===== config.mk =====
export PLATFORM = ihp-sg13g2
export DESIGN_NAME = led_scan_driver
export DESIGN_NICKNAME = d
export VERILOG_FILES = /design/src/rtl/led_scan_driver.sv
export SDC_FILE = /design/constraint.sdc
export NUM_CORES = 1
export LEC_CHECK = 0
export ABC_AREA = 1
export BUFFER_PORTS_ARGS = -buffer_cell sg13g2_buf_4
export CAP_MARGIN = 20
export CELL_PAD_IN_SITES_DETAIL_PLACEMENT = 0
export CELL_PAD_IN_SITES_GLOBAL_PLACEMENT = 2
export CORE_MARGIN = 25
export CORE_UTILIZATION = 30
export DETAILED_ROUTE_END_ITERATION = 12
export GPL_TIMING_DRIVEN = 1
export PLACE_DENSITY = 0.71
export SETUP_SLACK_MARGIN = 0.2
export SLEW_MARGIN = 20
export SYNTH_ARGS = -nofsm -noshare
export SYNTH_HDL_FRONTEND = slang
export SYNTH_SLANG_ARGS = --single-unit

===== constraint.sdc =====
create_clock -name clk -period 1.81 [get_ports clk]
set_input_delay 0.2715 -clock clk [delete_from_list [all_inputs] [get_ports clk]]
set_output_delay 0.2715 -clock clk [all_outputs]
set_load 0.02 [all_outputs]

===== src/rtl/led_scan_driver.sv =====
// led_scan_driver: multiplexed 7-segment scan driver with shadow/active data registers.
// Ports: clk, reset (sync, active-high); load strobes din (4 bits per digit) and blank
// (1 bit per digit) into the shadow register; an = one-hot digit enables, seg = a..g
// (both inverted when ACTIVE_LOW); dig_sel = index of the current digit slot.
module led_scan_driver #(
    parameter int DIGITS      = 4,
    parameter int REFRESH_CNT = 50000,
    parameter int DEAD        = 2,
    parameter int ACTIVE_LOW  = 1
) (
    input  logic                      clk,
    input  logic                      reset,
    input  logic                      load,
    input  logic [4*DIGITS-1:0]       din,
    input  logic [DIGITS-1:0]         blank,
    output logic [DIGITS-1:0]         an,
    output logic [6:0]                seg,
    output logic [$clog2(DIGITS)-1:0] dig_sel
);
    localparam int CW = $clog2(REFRESH_CNT);
    localparam int IW = $clog2(DIGITS);
    localparam logic [DIGITS-1:0] AN_OFF = {DIGITS{ACTIVE_LOW != 0}};
    localparam logic [6:0] SEG_OFF = {7{ACTIVE_LOW != 0}};
    localparam logic [6:0] SEG_LUT [16] = '{
        7'b1111110, 7'b0110000, 7'b1101101, 7'b1111001,
        7'b0110011, 7'b1011011, 7'b1011111, 7'b1110000,
        7'b1111111, 7'b1111011, 7'b1110111, 7'b0011111,
        7'b1001110, 7'b0111101, 7'b1001111, 7'b1000111
    };

    logic [CW-1:0]       cnt_q, cnt_d;
    logic [IW-1:0]       idx_q, idx_d;
    logic [4*DIGITS-1:0] sh_din_q, sh_din_d, act_din_q, act_din_d;
    logic [DIGITS-1:0]   sh_blank_q, sh_blank_d, act_blank_q, act_blank_d;
    logic [DIGITS-1:0]   an_q, an_d;
    logic [6:0]          seg_q, seg_d;
    logic                boundary, lit;
    logic [3:0]          nib;

    always_comb begin
        boundary    = cnt_q == CW'(REFRESH_CNT - 1);
        cnt_d       = boundary ? '0 : cnt_q + 1'b1;
        idx_d       = boundary ? (idx_q == IW'(DIGITS - 1) ? '0 : idx_q + 1'b1) : idx_q;
        sh_din_d    = load ? din : sh_din_q;
        sh_blank_d  = load ? blank : sh_blank_q;
        // the shadow's next value already carries a coincident load, giving the bypass
        act_din_d   = boundary ? sh_din_d : act_din_q;
        act_blank_d = boundary ? sh_blank_d : act_blank_q;
        nib         = act_din_q[{idx_q, 2'b00} +: 4];
        lit         = cnt_q >= CW'(DEAD) && !act_blank_q[idx_q];
        an_d        = (lit ? DIGITS'(1) << idx_q : '0) ^ AN_OFF;
        seg_d       = (lit ? SEG_LUT[nib] : 7'b0) ^ SEG_OFF;
    end

    always_ff @(posedge clk) begin
        if (reset) begin
            cnt_q       <= '0;
            idx_q       <= '0;
            sh_din_q    <= '0;
            sh_blank_q  <= '1;
            act_din_q   <= '0;
            act_blank_q <= '1;
            an_q        <= AN_OFF;
            seg_q       <= SEG_OFF;
        end else begin
            cnt_q       <= cnt_d;
            idx_q       <= idx_d;
            sh_din_q    <= sh_din_d;
            sh_blank_q  <= sh_blank_d;
            act_din_q   <= act_din_d;
            act_blank_q <= act_blank_d;
            an_q        <= an_d;
            seg_q       <= seg_d;
        end
    end

    assign an      = an_q;
    assign seg     = seg_q;
    assign dig_sel = idx_q;
endmodule

; ---- Word level (Yosys, flattened, before mapping)
; Memory sizes are Yosys's and may differ from the RTL's.
; Index checks and enable logic that the tools add are counted.
[word_totals]
out_inout_bits = 13
register_bits = 69
rom_bits = 112
memories = 1
[op_classes]
eq_ne = 2
bitwise = 3
n_shift = 2
addsub = 2
n_mux = 9
n_reduce_logical = 3
magnitude_cmp = 3
[memory_table]
columns = memory, words, width, rd, rd_clocked_by_memory_dff, wr, line_no
row1 = (no name shown), 16, 7, 1, 0, 0, 52  ; seg_d = (lit ? SEG_LUT[nib] : 7'b0) ^ SEG_OFF;
[ops]
columns = cell, count
row1 = two-way mux 7 bit, 3
row2 = "adder 16 x 1 -> 16 bit, second input constant", 1
row3 = "equality test 16 bit, second input constant", 1
row4 = "greater-or-equal comparator 16 x 2 -> 1 bit, second input constant", 1
row5 = two-way mux 16 bit, 1
row6 = variable part select 16 x 5 -> 4 bit, 1
row7 = two-way mux 4 bit, 2
row8 = NOT 7 bit, 1
row9 = "greater-or-equal comparator 5 bit, second input constant", 1
row10 = NOT 4 -> 5 bit, 1
row11 = NOT 4 bit, 1
row12 = "left shift 1 x 2 -> 4 bit, first input constant", 1
row13 = "< comparator 2 x 3 -> 1 bit, second input constant", 1
row14 = "adder 2 x 1 -> 2 bit, second input constant", 1
row15 = binary-select mux 1 bit (select 2 bit), 1
row16 = "equality test 2 bit, second input constant", 1
row17 = two-way mux 2 bit, 1
row18 = OR reduction 2 bit, 1
row19 = logical AND 1 bit, 1
row20 = logical NOT 1 bit, 1
row21 = two-way mux 1 bit, 1

; ---- Longest topological paths before layout
[logic_depth]
word_depth = 7
ltp_mapped = 11
ltp_nobuf = 11

; ---- Least setup slack after synthesis
; OpenSTA, ideal clock, no wires.
[synth_path]
path_kind = register -> register
startpoint = register cnt_q[1]
endpoint = register cnt_q[15]
t_required_ns = 1.691
path_slack_ns = 0.527
setup_ns = 0.119
path_stages_with_launch = 10
path_buffers = 0
arrival_ns = 1.163
cell_sequence = dfrbpq_1 -> nand2_2 -> nor3_2 -> nand4_1 -> nor3_2 -> nand3_1 -> nor3_2 -> nand2_2 -> nand2b_2 -> nor2b_2
[synth_between]
elab_chain_cells = 2
[synth_lines]
columns = element, line_no
row1 = from (decl), 31  ; logic [CW-1:0] cnt_q, cnt_d;
row2 = from (signal assigned), 66  ; cnt_q <= cnt_d;
row3 = "parallel branches: the longest is 2 deep, another holds adder 16 x 1 -> 16 bit", -
; Parallel ways; which one is timed is not known.
; A chain may end at the register's enable or synchronous reset.

; ---- Worst setup path in the final report
[layout_path]
startpoint = register cnt_q[1]
endpoint = register cnt_q[14]
; Same word-level chain as after synthesis.

==> impl_metrics.toml <==
[finish]
syn_to_final_growth_pct = 27.3
num_antenna_cells = 0
mostFrequentLayoutCells = "inv_1, dfrbpq_1, tiehi, nand2_1"
num-nets-final = 495
fill_cells = 1188
drive_above_1_share_pct = 12.5
ff_latch_area_sq_um = 3380
layout_commonest_cell = "inv_1"
multi_input_area_sq_um = 1830

[global_route]
gr-total-overflow = 0
grtUsageTotal_pct = 4.24
grt_pass1_vias = 2599
grt_pass1_wl_mm = 16.3
antenna_found_initial = 0
grt_max_degree = 17

[place]
detailed_place_hpwl_mm = 8.03
io_buffers = 35
gp_congestion = 0.458

[yosys]
synthCells = 338
ys_ff_latch = 69
syn_area_sq_um = 5640
synth.distinct_cells = 24
synth_area_per_cell_sq_um = 16.7
seq_area_frac_synth_pct = 60.0
synth_warnings = 1

[timing]
hold_viol = 0
fin_setup_tns_ns = 0
slew_headroom_pct = 89.4
setup_viol = 0
tightest_slew_ns = 0.267
final.min_clock_period_ns = 1.49
period_share_pct = 82.3
skew_ns = 0.00321
fmax_mhz = 671
final_max_slew_viol_count = 0
rsz0062_at_grt = "no"
hold-worst-slack_ns = 0.0955
drv_fanout = 1

[clock_network]
insertion_delay_ns = 0.33
root_buffer = "buf_4"
cts_buffers = 17
cts-resized-gates = 0
cts_sinks = 69
postCtsSetupRepairBufs = 0
cts.clk_slew.worst_paths_ns = 0.03
h-tree-depth = 4
cts_tree = "done"
postCtsHoldBufs = 0
max-clock-path-buffers = 2

[setup_path]
critPathBufInv = 1
path_common_cell = "nor3_2"
critPathMaxFanout = 4
path_class = "flop to flop"
required_ns = 2.02
crit_arrival_ns = 1.70
critPathSlowestCell = "dfrbpq_1"
crit_path_end_kind = "flop"
crit_path_start_kind = "flop"
crit_family = "simple AND/OR/NAND/NOR gates"
cp_slowest_stage_delay_ns = 0.21
crit_chain = "nand2_2 -> nor3_2 -> nand4_1 -> nor3_2 -> nand3_1 -> nor3_2 -> buf_1 -> o21ai_1 -> nor2b_1"

[detailed_routing]
drtIter0Drc = 74
drt-pass1-iter-count = 4
drt-vias-per-instance = 5.02
finalWirelength_mm = 10.2
wl_per_cell_microns = 21.1
drc_errors = 0
postRouteAntennaNets = 0
dr_total_vias = 2414

[floorplanning]
coreArea_sq_um = 18000
io_pins = 36
die-area_sq_um = 35000
num_rows = 35
die_y_microns = 187
tap_cells = 0
die-width_microns = 187
start_util_pct = 31.3

[job]
maxCapViolCount = 0

[hold_path]
hp-class = "input pin to flop"

[run_status]
status = "finished with violations"
violations = "fanout limit"

[power]
cellLeakagePower_nw = 699
power.total_w = 0.00328
ir_drop_uv = 4930
p_per_area_nw_per_um2 = 457
-- state kept, by name, indices dropped and copies added (netlist names) --
register     count
dig_sel          2
act_din_q       16
sh_blank_q       4
seg              7
an               4
cnt_q           16
sh_din_q        16
act_blank_q      4
-- final cells by class --
type                    instances  share of cell area [%]
clock buffers                  17                    5.46
multi-input cells             195                    25.5
flip-flops and latches         69                    47.1
inverters                      62                    4.70
clock inverters                11                   0.834
tie cells                      69                    6.97
repair buffers                 58                    9.42
-- metrics by stage --
step	instance area [sq um]	setup WS [ns]	cells	utilization, %
2_1_floorplan	6130	0.527	406	-
3_3_place_gp	6670	0.401	445	37.0
3_5_place_dp	6670	0.320	445	37.0
4_1_cts	7120	0.288	473	39.5
5_1_grt	7180	0.174	481	39.8
6_report	7180	0.321	481	39.8
-- per-layer routing --
layer | track usage [%] | vias to the layer above | share of wire (%) | routed length, microns
Metal5 | 0 | - | 0 | 0
Metal4 | 0 | 0 | 2.0 | 202
Metal3 | 6.23 | 24 | 41 | 4130
Metal2 | 11.3 | 1029 | 57 | 5820
Metal1 | - | 1361 | - | -
-- kinds of logic after synthesis --
kind of cell,share of synthesized area (%)
AO/OA/AOI/OAI,7.87
multiplexers,4.18
flip-flops,60.0
AND/OR/NAND/NOR,20.5
other,0.129
buffers and inverters,7.40
-- Yosys cell counts, drive strengths merged --
cell     n  area [sq um]
inv     62           337
a21oi    6          54.4
nand2b   2          23.6
tiehi    1          7.26
a221oi   1          14.5
dfrbpq  69          3380
and2     2          18.1
nand3b   2          25.4
buf     11          79.8
mux2    13           236
nor3    24           240
nor4     2          21.8
a22oi   20           217
nand3   14           127
nor2b    3          30.8
nand2   49           363
nor2    36           261
a21o     1          12.7
o21ai   16           145
nand4    4          43.5
-- report_power, final --
part           internal [W]  switching (W)
logic             0.0000522      0.0000657
clock network      0.000683       0.000434
registers           0.00204     0.00000619
-- worst paths after layout --
path                            startpoint         to  slack [ns]  depth (start not counted)
worst max register to register    cnt_q[1]  cnt_q[14]        0.32                          9
worst min register to register    cnt_q[0]   cnt_q[0]        0.28                          1
worst min-delay path                 reset   cnt_q[3]         0.1                          2
worst max-delay path              cnt_q[1]  cnt_q[14]        0.32                          9
No activity file was read; power rests on OpenSTA's default activity.
